[config.mk]
export PLATFORM = asap7
export DESIGN_NAME = apb_timer_s_flat
export DESIGN_NICKNAME = d
export VERILOG_FILES = /design/src/rtl/apb_timer_s_if.sv /design/src/rtl/apb_timer_s.sv /design/src/flat_wrapper.sv
export SDC_FILE = /design/constraint.sdc
export NUM_CORES = 1
export LEC_CHECK = 0
export BUFFER_PORTS_ARGS = -buffer_cell BUFx3_ASAP7_75t_R
export CAP_MARGIN = 20
export CORE_MARGIN = 2.5
export CORE_UTILIZATION = 62
export CORNER = TC
export DETAILED_ROUTE_END_ITERATION = 16
export GPL_TIMING_DRIVEN = 0
export PLACE_DENSITY = 0.88
export SLEW_MARGIN = 5
export SYNTH_ARGS = -nofsm -noshare
export SYNTH_HDL_FRONTEND = slang
export SYNTH_SLANG_ARGS = --single-unit
[constraint.sdc]
# times in ps, capacitances in fF
create_clock -name clk -period 710 [get_ports clk]
set_input_delay 142 -clock clk [delete_from_list [all_inputs] [get_ports clk]]
set_output_delay 142 -clock clk [all_outputs]
set_load 0.5 [all_outputs]
[src/rtl/apb_timer_s_if.sv]
// APB bus bundle between the interconnect (master) and the timer responder (slave).
interface apb_timer_s_if #(
  parameter int unsigned BUS_WIDTH = 16
) ();
  logic [BUS_WIDTH-1:0] S_PADDR;
  logic                 S_PWRITE;
  logic                 S_PSELx;
  logic                 S_PENABLE;
  logic [BUS_WIDTH-1:0] S_PWDATA;
  logic [BUS_WIDTH-1:0] S_PRDATA;
  logic                 S_PREADY;

  modport master (
    output S_PADDR, S_PWRITE, S_PSELx, S_PENABLE, S_PWDATA,
    input  S_PRDATA, S_PREADY
  );

  modport slave (
    input  S_PADDR, S_PWRITE, S_PSELx, S_PENABLE, S_PWDATA,
    output S_PRDATA, S_PREADY
  );
endinterface

[src/rtl/apb_timer_s.sv]
// APB responder with a 16-bit down-counting timer, reload, expiry flag and interrupt.
// Every access takes 1 + WAIT_STATES cycles; S_PREADY is a one-cycle registered pulse.
module apb_timer_s #(
  parameter int unsigned BUS_WIDTH   = 16,
  parameter int unsigned WAIT_STATES = 0
) (
  input  logic           clk,
  input  logic           reset,
  apb_timer_s_if.slave   s_apb,
  output logic           out_irq
);

  typedef enum logic [1:0] {StIdle, StWait, StDone} state_e;

  state_e               r_state;
  state_e               w_state_next;
  logic [3:0]           r_wait_cnt;
  logic [2:0]           r_ctrl;
  logic [BUS_WIDTH-1:0] r_load;
  logic [BUS_WIDTH-1:0] r_count;
  logic                 r_expired;
  logic [BUS_WIDTH-1:0] r_prdata;
  logic                 r_pready;

  logic                 w_start;
  logic                 w_capture;
  logic                 w_commit;
  logic                 w_pready_next;
  logic                 w_expire;
  logic                 w_wr_ctrl;
  logic                 w_wr_load;
  logic                 w_wr_count;
  logic                 w_wr_status;
  logic [BUS_WIDTH-1:0] w_rdata;
  logic                 w_unused;

  assign w_start  = s_apb.S_PSELx & s_apb.S_PENABLE;
  assign w_unused = ^s_apb.S_PADDR[BUS_WIDTH-1:2];

  // State register
  always_ff @(posedge clk) begin
    if (reset) begin
      r_state <= StIdle;
    end else begin
      r_state <= w_state_next;
    end
  end

  // Next-state logic; losing PSELx while stalled abandons the transfer
  always_comb begin
    w_state_next = r_state;
    case (r_state)
      StIdle: begin
        if (w_start) begin
          w_state_next = (WAIT_STATES == 0) ? StDone : StWait;
        end
      end
      StWait: begin
        if (!s_apb.S_PSELx) begin
          w_state_next = StIdle;
        end else if (r_wait_cnt == 4'd1) begin
          w_state_next = StDone;
        end
      end
      StDone:  w_state_next = StIdle;
      default: w_state_next = StIdle;
    endcase
  end

  // Output decode
  always_comb begin
    w_pready_next = (w_state_next == StDone);
    w_capture     = (w_state_next == StDone) && (r_state != StDone);
    w_commit      = (r_state == StDone) && s_apb.S_PWRITE;
  end

  always_ff @(posedge clk) begin
    if (reset) begin
      r_wait_cnt <= '0;
    end else if (r_state == StIdle && w_start) begin
      r_wait_cnt <= 4'(WAIT_STATES);
    end else if (r_state == StWait) begin
      r_wait_cnt <= r_wait_cnt - 4'd1;
    end
  end

  always_comb begin
    w_wr_ctrl   = w_commit && (s_apb.S_PADDR[1:0] == 2'd0);
    w_wr_load   = w_commit && (s_apb.S_PADDR[1:0] == 2'd1);
    w_wr_count  = w_commit && (s_apb.S_PADDR[1:0] == 2'd2);
    w_wr_status = w_commit && (s_apb.S_PADDR[1:0] == 2'd3);
    w_expire    = r_ctrl[0] && (r_count == '0);
  end

  always_comb begin
    w_rdata = '0;
    case (s_apb.S_PADDR[1:0])
      2'd0:    w_rdata[2:0] = r_ctrl;
      2'd1:    w_rdata      = r_load;
      2'd2:    w_rdata      = r_count;
      default: w_rdata[0]   = r_expired;
    endcase
  end

  always_ff @(posedge clk) begin
    if (reset) begin
      r_prdata <= '0;
      r_pready <= 1'b0;
    end else begin
      r_pready <= w_pready_next;
      if (w_capture) begin
        r_prdata <= w_rdata;
      end
    end
  end

  // Bus writes are assigned after the timer update so they take precedence
  always_ff @(posedge clk) begin
    if (reset) begin
      r_ctrl    <= '0;
      r_load    <= '0;
      r_count   <= '0;
      r_expired <= 1'b0;
    end else begin
      if (r_ctrl[0]) begin
        if (r_count != '0) begin
          r_count <= r_count - BUS_WIDTH'(1);
        end else if (r_ctrl[1]) begin
          r_count <= r_load;
        end else begin
          r_ctrl[0] <= 1'b0;
        end
      end
      if (w_wr_ctrl) begin
        r_ctrl <= s_apb.S_PWDATA[2:0];
      end
      if (w_wr_load) begin
        r_load <= s_apb.S_PWDATA;
      end
      if (w_wr_count) begin
        r_count <= s_apb.S_PWDATA;
      end
      if (w_wr_status && s_apb.S_PWDATA[0]) begin
        r_expired <= 1'b0;
      end
      if (w_expire) begin
        r_expired <= 1'b1;
      end
    end
  end

  assign s_apb.S_PRDATA = r_prdata;
  assign s_apb.S_PREADY = r_pready;
  assign out_irq        = r_expired & r_ctrl[2];

endmodule

[src/flat_wrapper.sv]
// flat-port wrapper written by rule: the top's interface ports become plain ports
module apb_timer_s_flat 
#(
  parameter int unsigned BUS_WIDTH   = 16,
  parameter int unsigned WAIT_STATES = 0
)
  (clk, reset, out_irq, s_apb_S_PADDR, s_apb_S_PWRITE, s_apb_S_PSELx, s_apb_S_PENABLE, s_apb_S_PWDATA, s_apb_S_PRDATA, s_apb_S_PREADY);
  apb_timer_s_if #(.BUS_WIDTH(BUS_WIDTH)) s_apb_i ();
  input  logic clk;
  input  logic reset;
  output logic out_irq;
  input wire logic [$bits(s_apb_i.S_PADDR)-1:0] s_apb_S_PADDR;
  input wire logic [$bits(s_apb_i.S_PWRITE)-1:0] s_apb_S_PWRITE;
  input wire logic [$bits(s_apb_i.S_PSELx)-1:0] s_apb_S_PSELx;
  input wire logic [$bits(s_apb_i.S_PENABLE)-1:0] s_apb_S_PENABLE;
  input wire logic [$bits(s_apb_i.S_PWDATA)-1:0] s_apb_S_PWDATA;
  output wire logic [$bits(s_apb_i.S_PRDATA)-1:0] s_apb_S_PRDATA;
  output wire logic [$bits(s_apb_i.S_PREADY)-1:0] s_apb_S_PREADY;
  assign s_apb_i.S_PADDR = s_apb_S_PADDR;
  assign s_apb_i.S_PWRITE = s_apb_S_PWRITE;
  assign s_apb_i.S_PSELx = s_apb_S_PSELx;
  assign s_apb_i.S_PENABLE = s_apb_S_PENABLE;
  assign s_apb_i.S_PWDATA = s_apb_S_PWDATA;
  assign s_apb_S_PRDATA = s_apb_i.S_PRDATA;
  assign s_apb_S_PREADY = s_apb_i.S_PREADY;
  apb_timer_s #(.BUS_WIDTH(BUS_WIDTH), .WAIT_STATES(WAIT_STATES)) u_core (.clk(clk), .reset(reset), .s_apb(s_apb_i), .out_irq(out_irq));
endmodule
==> key figures, run 1 <==
Run status
  • Status: finished, final reports clean

Critical path
  • Worst setup EP type: output port
  • R2R cell count: 5
  • CP Cell Sequence: INVx2, BUFx3
  • Worst setup SP type: flip-flop
  • CP Buf/Inv Count: 2
  • Arrival @ worst endpoint: 180 ps
  • Crit path max fanout: 6
  • R2R Path End: u_core.r_count[6]
  • Req. time, crit path: 568 ps
  • Crit-path max cell delay: 73 ps
  • Crit-path slowest cell: DFFHQNx1
  • R2R Setup Slk: 414 ps
  • Critical path class: reg2out
  • Reg2reg start: u_core.r_count[3]
  • Crit-path leading delay family: flip-flops

Power and ir drop
  • Pwr Density: 3520 nW/um2
  • LEAKAGE: 54.9 nW
  • Clock group share of total power: 0.322
  • Sw Pwr: 52.6 uW
  • Combinational fraction of design power: 0.162
  • Pint: 143 uW
  • Worst VDD drop: 901 uV
  • Switching part of the total: 0.269
  • Part of the power in registers: 0.515

Synthesis
  • FFs w/ async S/R, synth: 0
  • Distinct cell type count after synthesis: 38
  • Avg Inst Size Synth: 0.134 um2
  • Most common cell in the netlist: DFFHQNx1
  • Top post-synthesis cells by area: DFFHQNx1 35%, OA211x2 9.1%, NAND2x1 7.9%, OA22x2 4.2%, AND3x1 3.6%
  • Synth Cell Area: 48.8 um2
  • Synth Warn #: 1
  • Synth Instances: 365
  • Most used DFF post-synth: DFFHQNx1
  • Synth Net Count: 402
  • Register area share after synthesis: 0.347
  • Commonest cells in the netlist: 58 x DFFHQNx1, 44 x NAND2x1, 38 x OA211x2
  • Flops & latches, synth: 58
  • Share of the synthesized area in the top cell type: 0.347
  • Synth area leader: DFFHQNx1

Timing
  • Final slew viol count: 0
  • RSZ-0062 raised after global routing: no
  • Worst slew margin: 0.769
  • Count of final setup violators: 0
  • Min Tclk post-route: 322 ps
  • Final setup TNS: 0 ps
  • Final Hold Viols: 0
  • Max Fclk: 3.10 GHz
  • Setup Skew: 6.00 ps
  • Worst-Margin Slew: 74.0 ps
  • Period utilization: 0.454

Global route
  • Vias in the first global route: 3571
  • Largest net degree at the start of global routing: 11
  • First-pass GRT wire length: 1.83 mm
  • Tot GR Track Use: 0.0731
  • GRT Residual Overflow: 0

Final layout
  • Fraction of layout cells with a size suffix above 1: 0.444
  • Post-route cell area: 55.4 um2
  • Multi-input gate area: 28.4 um2
  • Fin cells: 483
  • FF+latch area: 16.9 um2
  • Filler cells: 369
  • # diodes: 0
  • Nets: 452
  • Syn-to-layout area delta: 13.6%

Clock network
  • # Post-CTS Setup Buffers: 0
  • CTS buffer count: 9
  • Clk Latency, worst-skew pair: 63 ps
  • Cell chosen for the clock root: BUFx2
  • TritonCTS clock tree: built
  • Clk buf depth: 2
  • Worst-path clk slew: 32 ps
  • CTS H-tree depth: 3
  • Clock sink total: 58
  • Post_cts resized: 0
  • Hold buffers post-CTS: 0

Floorplan
  • Initial Util: 0.642
  • Num rows: 32
  • CORE AREA: 76.0 um2
  • Die ar.: 192 um2
  • Chip height: 13.9 um
  • Boundary Pins: 55
  • Chip width: 13.9 um

Routing
  • Detail Route M3 WL: 547 um
  • Post-route DRC: 0
  • Via count: 3844
  • Vias per cell: 7.96
  • Post-route ant nets: 0
  • First-pass iteration count of the detailed router: 4
  • WL final: 1.18 mm
  • Wire length on M2: 406 um
  • DR iter-0 viols: 142
  • Routed wl M4: 172 um
  • DR WL/cell: 2.44 um

Place
  • Post-DP Area: 54.1 um2
  • Gp weighted congestion: 0.634
  • Post-Place Cells: 468
  • DPL Wire Length: 882 um
  • Number of port buffers: 39

Worst hold path
  • Worst hold endpoint: u_core.r_count[15]
  • Hold Crit Class: reg2reg
  • Hold Path Stages: 1
  • HP Start: u_core.r_count[15]

Run
  • Total of max-cap violations: 0
-- cell type report --
type / instances / share of cell area
sequential: 58 / 0.305
clock buffer: 14 / 0.0231
buffer: 22 / 0.0342
inverter: 35 / 0.0284
tap: 64 / 0.0337
multi-input combinational: 250 / 0.513
clock inverter: 1 / 0.00132
timing repair buffer: 39 / 0.0615
-- kinds of logic (layout without fill, tap and decap cells) --
family,after synthesis,count (layout),synth area share
AND/OR/NAND/NOR,126,126,0.250
AO/OA/AOI/OAI,113,113,0.296
flip-flops,58,58,0.347
buffers and inverters,57,111,0.0711
XOR/XNOR,11,11,0.0362
-- metal layers --
layer / up-vias / part of all wire / track usage
M7: - / 0 / 0
M4: 53 / 0.15 / 0.0321
M6: 0 / 0 / 0
M1: 1427 / - / -
M3: 348 / 0.46 / 0.143
M2: 2014 / 0.34 / 0.155
M5: 2 / 0.044 / 0.0259
-- cell usage in the layout (no fill, tap or decap) --
cell type / instances
BUFx6f: 3
OA211x2: 38
INVx2: 1
AND2x4: 2
OA21x2: 14
AO221x1: 3
AO221x2: 1
AO31x2: 1
OR3x1: 6
OAI22x1: 6
INVx3: 2
BUFx3: 44
BUFx4f: 3
DFFHQNx1: 58
NAND2x1: 44
AOI22x1: 3
XNOR2x2: 7
AO32x1: 5
OA22x2: 14
XOR2x2: 4
AND5x1: 3
NAND2x2: 1
AO22x1: 1
AND2x2: 16
NOR2x1: 10
OR4x1: 7
AO21x1: 5
AOI21x1: 8
AND4x1: 8
OAI21x1: 7
AOI221x1: 3
BUFx10: 1
OR5x1: 3
AND3x1: 20
AO211x2: 1
INVx1: 33
OR2x2: 3
OA31x2: 3
AND5x2: 3
BUFx2: 24
-- flip-flops by register name, summed over array words and instances (netlist names) --
name,flops
u_core.r_count,16
u_core.r_state,1
u_core.r_ctrl,3
u_core.s_apb.S_PREADY,1
u_core.r_expired,1
u_core.s_apb.S_PRDATA,16
u_core.r_wait_cnt,4
u_core.r_load,16
-- stage by stage --
| step | power [mW] | util | setup WS [ps] | hold WS, ps |
|---|---|---|---|---|
| after floorplan | 0.127 | - | 375 | 61.3 |
| after global placement | 0.136 | 0.711 | 342 | 65.9 |
| after detailed placement | 0.136 | 0.711 | 339 | 66.6 |
| after CTS | 0.195 | 0.729 | 388 | 66.9 |
| after global routing | 0.200 | 0.729 | 378 | 72.5 |
| final | 0.195 | 0.729 | 388 | 68.0 |
-- how the worst max path moves through the flow --
stage	start	end	slack (ps)	cells after the start
CTS	u_core.s_apb.S_PREADY	s_apb_S_PREADY	388	2
finish	u_core.s_apb.S_PREADY	s_apb_S_PREADY	388	2
global placement	s_apb_S_PADDR[0]	u_core.r_load[3]	342	7
floorplan	s_apb_S_PADDR[0]	u_core.r_load[0]	375	6
detailed placement	s_apb_S_PADDR[0]	u_core.r_load[11]	339	7
global route	u_core.s_apb.S_PREADY	s_apb_S_PREADY	378	2
-- power by group through the flow --
stage	combinational [mW]	sequential [mW]	clock, mW
after floorplan	0.0221	0.105	0
after global placement	0.0311	0.105	0
after detailed placement	0.0313	0.105	0
after CTS	0.0315	0.101	0.0626
after global routing	0.0330	0.101	0.0658
final	0.0317	0.101	0.0630
Power figures use the tool's default switching activity.
==> run 2, diff against run 1 <==
- CORE_UTILIZATION: 62 -> 52
- PLACE_DENSITY: 0.88 -> 0.79
- clock period: 710 -> 260 ps (I/O delays scaled with it)
==> run 2 against run 1 <==
  * The run now ends with setup timing unresolved
  * Sequential share of layout area fell by 1.7 points
  * Count of clock-buffer cells in the layout unchanged
  * Clock power rose to 3.4 times the previous value
  * Core utilization is 7.9 points lower
  * Final cell count up 7.0%
  * Die area grew 12%
  * Setup slack worse by 400 ps
  * Clock skew rose by 0.77 ps
  * Non-clock buffer count rose by 26
==> key figures, run 2 (synthesis gave the netlist of run 1 again) <==
Critical path
  • Arrival @ worst endpoint: 320 ps (+140 ps)
  • Worst setup SP type: flip-flop
  • CP Buf/Inv Count: 0 (-2)
  • Worst setup EP type: flip-flop
  • Req. time, crit path: 312 ps (-256 ps)
  • Crit-path leading delay family: simple AND/OR/NAND/NOR gates
  • Critical path class: reg2reg
  • R2R Setup Slk: -8 ps (-422 ps)
  • CP Cell Sequence: AND5x2, AND2x4, AO31x2, AND3x1, OA31x2
  • Crit-path max cell delay: 67 ps (-6 ps)
  • Crit path max fanout: 8 (+2)
  • Crit-path slowest cell: DFFHQNx2

Global route
  • Tot GR Track Use: 0.0703 (-0.00273)
  • Largest net degree at the start of global routing: 11 (unchanged)
  • GRT Residual Overflow: 0 (unchanged)
  • Vias in the first global route: 3602 (+0.87%)
  • First-pass GRT wire length: 1.92 mm (+4.8%)

Timing
  • RSZ-0062 raised after global routing: yes
  • Worst hold slack: 3.71 ps (-64.3 ps)
  • Setup ws final: -8.14 ps (-396 ps)
  • Worst-Margin Slew: 78.1 ps (+4.14 ps)
  • Final setup TNS: -39.4 ps (-39.4 ps)
  • Final Hold Viols: 0 (unchanged)
  • Count of final setup violators: 8 (+8)
  • Worst slew margin: 0.756 (-0.0129)
  • Min Tclk post-route: 268 ps
  • Period utilization: 1.03
  • Final slew viol count: 0 (unchanged)
  • Max Fclk: 3.73 GHz
  • Setup Skew: 6.77 ps (+0.773 ps)

Run status
  • Violated checks: setup timing
  • Status: complete, but fails checks

Final layout
  • Nets: 479 (+6.0%)
  • Syn-to-layout area delta: 21.1%
  • Filler cells: 440 (+19%)
  • Most frequent cells in the layout: 67 x BUFx3, 52 x DFFHQNx1, 42 x NAND2x1, 38 x OA211x2, 32 x INVx1
  • Fraction of layout cells with a size suffix above 1: 0.508 (+0.0639)
  • Final core utilization: 0.650 (-0.0785)
  • Most common cell after layout, fill and taps aside: BUFx3
  • # diodes: 0 (unchanged)

Run
  • Total of max-cap violations: 0 (unchanged)

Clock network
  • Hold buffers post-CTS: 0 (unchanged)
  • Clk buf depth: 2 (unchanged)
  • Worst-path clk slew: 34 ps (about the same)
  • TritonCTS clock tree: built
  • Clock sink total: 58 (unchanged)
  • CTS buffer count: 9 (unchanged)
  • Cell chosen for the clock root: BUFx2
  • CTS H-tree depth: 3 (unchanged)
  • Clk Latency, worst-skew pair: 64 ps (about the same)

Place
  • Gp weighted congestion: 0.639 (+0.69%)
  • DPL Wire Length: 896 um (+1.6%)
  • Number of port buffers: 39 (unchanged)
  • Pre-CTS worst setup slack: -28.1 ps (-367 ps)

Routing
  • Routed wl M4: 189 um (+9.9%)
  • Post-route DRC: 0 (unchanged)
  • Vias per cell: 7.86 (-1.2%)
  • Post-route ant nets: 0 (unchanged)
  • DR WL/cell: 2.47 um (+1.3%)
  • First-pass iteration count of the detailed router: 4 (unchanged)
  • WL final: 1.28 mm (+8.5%)
  • Wire length on M2: 427 um (+5.2%)
  • DR iter-0 viols: 138 (-2.8%)
  • Via count: 4065 (+5.7%)
  • Detail Route M3 WL: 600 um (+9.7%)

Power and ir drop
  • Pwr Density: 9900 nW/um2 (+180%)
  • Worst VDD drop: 3270 uV (+260%)
  • Power, Total: 585 uW (+200%)
  • LEAKAGE: 62.5 nW (+14%)

Floorplan
  • Num rows: 35 (+9.4%)
  • Initial Util: 0.537 (-0.104)
  • CORE AREA: 90.8 um2 (+19%)
  • Chip width: 14.7 um (+5.9%)
  • Chip height: 14.7 um (+5.9%)
  • Die ar.: 216 um2 (+12%)
  • Boundary Pins: 55 (unchanged)

Worst hold path
  • Hold Crit Class: in2reg
-- run 2: changes by cell type in the layout (fill, tap and decap cells not counted), moves of 2 or more --
cell,delta
AND3x1,-2
NAND2x1,-2
BUFx3,+23
DFFHQNx1,-6
NAND2x2,+2
BUFx6f,+3
DFFHQNx2,+6
AND3x2,+2
-- run 2: power breakdown --
part | total [mW] | leakage (nW) | internal, mW | switching (mW)
clock network | 0.217 | 2.20 | 0.112 | 0.105
registers | 0.274 | 13.1 | 0.271 | 0.00334
logic | 0.0935 | 47.2 | 0.0466 | 0.0468
-- run 2: cell type report --
cell class / instances / area [um2] / share of cell area
tap: 70 / 2.04 / 0.0346
inverter: 35 / 1.59 / 0.0269
multi-input combinational: 251 / 28.9 / 0.489
buffer: 22 / 1.91 / 0.0323
clock buffer: 14 / 1.65 / 0.0279
sequential: 58 / 17.0 / 0.288
timing repair buffer: 65 / 5.85 / 0.0990
clock inverter: 2 / 0.146 / 0.00247
-- run 2: layer usage --
layer	track usage	vias up	part of all wire
M1	-	1483	-
M6	0	0	0.00078
M2	0.154	2152	0.33
M7	0	-	0
M5	0.0265	2	0.048
M4	0.0284	57	0.15
M3	0.134	371	0.47
-- run 2: metrics by stage --
stage	instance area [um2]	cells
finish	59.1	517
global route	59.1	517
CTS	58.5	511
detailed placement	54.3	474
global placement	54.3	474
floorplan	48.8	365
-- run 2: final timing paths --
check,to,start,depth (start not counted)
max,u_core.r_count[0],u_core.r_count[2],5
min,u_core.r_count[3],s_apb_S_PWDATA[3],3
max reg2reg,u_core.r_count[0],u_core.r_count[2],5
min reg2reg,u_core.r_count[15],u_core.r_count[15],1
-- run 2: timing repair --
item	in CTS	in global routing
resized for setup	13	2
pin swaps	5	6
setup buffers	21	4
cloned	0	2
endpoints found under the setup margin	40	15
-- run 2: tightest hold or removal path, stage by stage --
cell and delay [ps]:
BUFx3 15, AOI22x1 10, OAI22x1 10
==> run 3, diff against run 2 <==
- PLACE_DENSITY: 0.79 -> 0.78
==> run 3 against run 2 <==
  * The run still ends with setup timing unresolved
  * Global-route usage fell by 0.28 points
  * Count of clock-buffer cells in the layout did not move
  * Final cell count fell by 0.77%
  * Fmax rose by 2.6%
  * Power fell by 3.1%
==> key figures, run 3 (synthesis gave the netlist of run 1 again) <==
Final layout
  • Filler cells: 484 (+10%)
  • Nets: 477 (-0.42%)
  • # diodes: 0 (unchanged)
  • Fraction of layout cells with a size suffix above 1: 0.501 (-0.00670)
  • Most frequent cells in the layout: 70 x BUFx3, 52 x DFFHQNx1, 42 x NAND2x1, 38 x OA211x2, 33 x INVx1
  • Most common cell after layout, fill and taps aside: BUFx3
  • Fin cells: 513 (-0.77%)
  • FF+latch area: 17.0 um2 (unchanged)
  • Multi-input gate area: 28.9 um2 (about the same)
  • Syn-to-layout area delta: 20.1%

Worst hold path
  • Hold Path Stages: 3 (unchanged)
  • Worst hold endpoint: u_core.r_count[3]
  • Hold Crit Class: in2reg
  • HP Start: s_apb_S_PWDATA[3]

Critical path
  • Req. time, crit path: 319 ps (+7 ps)
  • Worst setup SP type: flip-flop
  • Reg2reg start: u_core.r_count[11]
  • Crit path max fanout: 10 (+2)
  • Worst setup EP type: flip-flop
  • Arrival @ worst endpoint: 320 ps (about the same)
  • Critical path class: reg2reg
  • R2R cell count: 6 (+1)
  • R2R Path End: u_core.r_ctrl[0]
  • R2R Setup Slk: -1 ps (+7 ps)

Routing
  • Routed wl M4: 178 um (-5.8%)
  • Wire length on M2: 433 um (+1.4%)
  • Detail Route M3 WL: 549 um (-8.5%)
  • DR WL/cell: 2.39 um (-3.5%)
  • First-pass iteration count of the detailed router: 4 (unchanged)
  • WL final: 1.23 mm (-4.2%)
  • Post-route DRC: 0 (unchanged)
  • Vias per cell: 7.74 (-1.6%)
  • Post-route ant nets: 0 (unchanged)
  • DR iter-0 viols: 121 (-12%)
  • Via count: 3970 (-2.3%)

Clock network
  • Worst-path clk slew: 31 ps (-3 ps)
  • Cell chosen for the clock root: BUFx2
  • TritonCTS clock tree: built
  • Clk buf depth: 2 (unchanged)
  • CTS buffer count: 9 (unchanged)
  • Clock sink total: 58 (unchanged)
  • Clk Latency, worst-skew pair: 61 ps (-3 ps)
  • Hold buffers post-CTS: 0 (unchanged)
  • CTS H-tree depth: 3 (unchanged)

Global route
  • Vias in the first global route: 3527 (-2.1%)
  • Tot GR Track Use: 0.0676 (-0.00276)
  • First-pass GRT wire length: 1.85 mm (-3.4%)
  • Largest net degree at the start of global routing: 11 (unchanged)
  • GRT Residual Overflow: 0 (unchanged)

Floorplan
  • Die ar.: 216 um2 (unchanged)
  • Chip height: 14.7 um (unchanged)
  • CORE AREA: 90.8 um2 (unchanged)
  • Chip width: 14.7 um (unchanged)
  • Num rows: 35 (unchanged)
  • Initial Util: 0.537 (unchanged)
  • Boundary Pins: 55 (unchanged)

Timing
  • Setup Skew: 5.08 ps (-1.69 ps)
  • Max Fclk: 3.83 GHz (+2.6%)
  • Final slew viol count: 0 (unchanged)
  • Period utilization: 1.00 (-0.0266)
  • Min Tclk post-route: 261 ps (-6.90 ps)
  • Setup ws final: -1.23 ps (+6.90 ps)
  • Count of final setup violators: 1 (-7)
  • Worst slew margin: 0.743 (-0.0127)
  • Final Hold Viols: 0 (unchanged)
  • RSZ-0062 raised after global routing: yes
  • Worst-Margin Slew: 82.2 ps (+4.05 ps)

Place
  • Pre-CTS worst setup slack: -26.7 ps (+1.46 ps)
  • DPL Wire Length: 884 um (-1.4%)
  • Number of port buffers: 39 (unchanged)
  • Gp weighted congestion: 0.632 (-1.0%)
  • Post-Place Cells: 474 (unchanged)

Run
  • Total of max-cap violations: 0 (unchanged)

Power and ir drop
  • Power, Total: 566 uW (-3.1%)
  • Pwr Density: 9660 nW/um2 (-2.4%)
  • LEAKAGE: 61.5 nW (-1.6%)
  • Worst VDD drop: 2830 uV (-13%)

Run status
  • Status: complete, but fails checks
  • Violated checks: setup timing
## run 3: cell count changes in the layout (fill, tap and decap cells not counted), sizes merged
cell	change
AND2	-1
INV	-2
BUF	-1
## run 3: how the worst max path moves through the flow
stage,from,endpoint
4_1_cts,u_core.r_count[12],u_core.r_count[14]
6_report,u_core.r_count[11],u_core.r_ctrl[0]
5_1_grt,u_core.r_count[6],u_core.r_count[11]
3_3_place_gp,u_core.r_count[3],u_core.r_count[6]
3_5_place_dp,u_core.r_count[6],u_core.r_count[6]
2_1_floorplan,u_core.r_count[2],u_core.r_count[6]
## run 3: critical path, cell delays in order (launching register included)
cell and delay, ps:
DFFHQNx1 65, AND5x2 55, NAND2x2 25, OR3x2 49
BUFx3 23, AND3x1 16, OA21x2 23
## run 3: layout make-up
| class | instances | area share |
|---|---|---|
| plain buffers | 22 | 0.0326 |
| repair buffers | 64 | 0.0955 |
| inverters | 35 | 0.0269 |
| well taps | 70 | 0.0348 |
| flip-flops and latches | 58 | 0.290 |
| clock buffers | 14 | 0.0271 |
| multi-input cells | 250 | 0.493 |
## run 3: report_power, final
group | switching (mW) | internal, mW | total [mW]
combinational | 0.0458 | 0.0461 | 0.0919
clock | 0.0948 | 0.106 | 0.200
sequential | 0.00326 | 0.271 | 0.274
total | 0.144 | 0.422 | 0.566
## run 3: repair_timing
action	CTS	global route
gates resized for setup	12	3
setup buffers	18	7
pin swaps	2	12
setup endpoints to repair	32	13
## run 3: per-stage QoR
stage / area, um2 / TNS [ps] / util / hold WS (ps)
2_1_floorplan: 48.8 / -3.45 / - / 58.5
3_3_place_gp: 54.3 / -521 / 0.597 / 66.0
3_5_place_dp: 54.3 / -563 / 0.597 / 66.5
4_1_cts: 57.8 / 0 / 0.636 / 5.65
5_1_grt: 58.6 / -8.95 / 0.645 / 2.06
6_report: 58.6 / -1.23 / 0.645 / 6.74
## run 3: per-layer routing
| layer | vias up | track usage | share of wire |
|---|---|---|---|
| M7 | - | 0 | 0 |
| M6 | 0 | 0 | 0 |
| M5 | 2 | 0.0246 | 0.051 |
| M4 | 51 | 0.0332 | 0.15 |
| M3 | 330 | 0.125 | 0.45 |
| M2 | 2111 | 0.147 | 0.35 |
| M1 | 1476 | - | - |
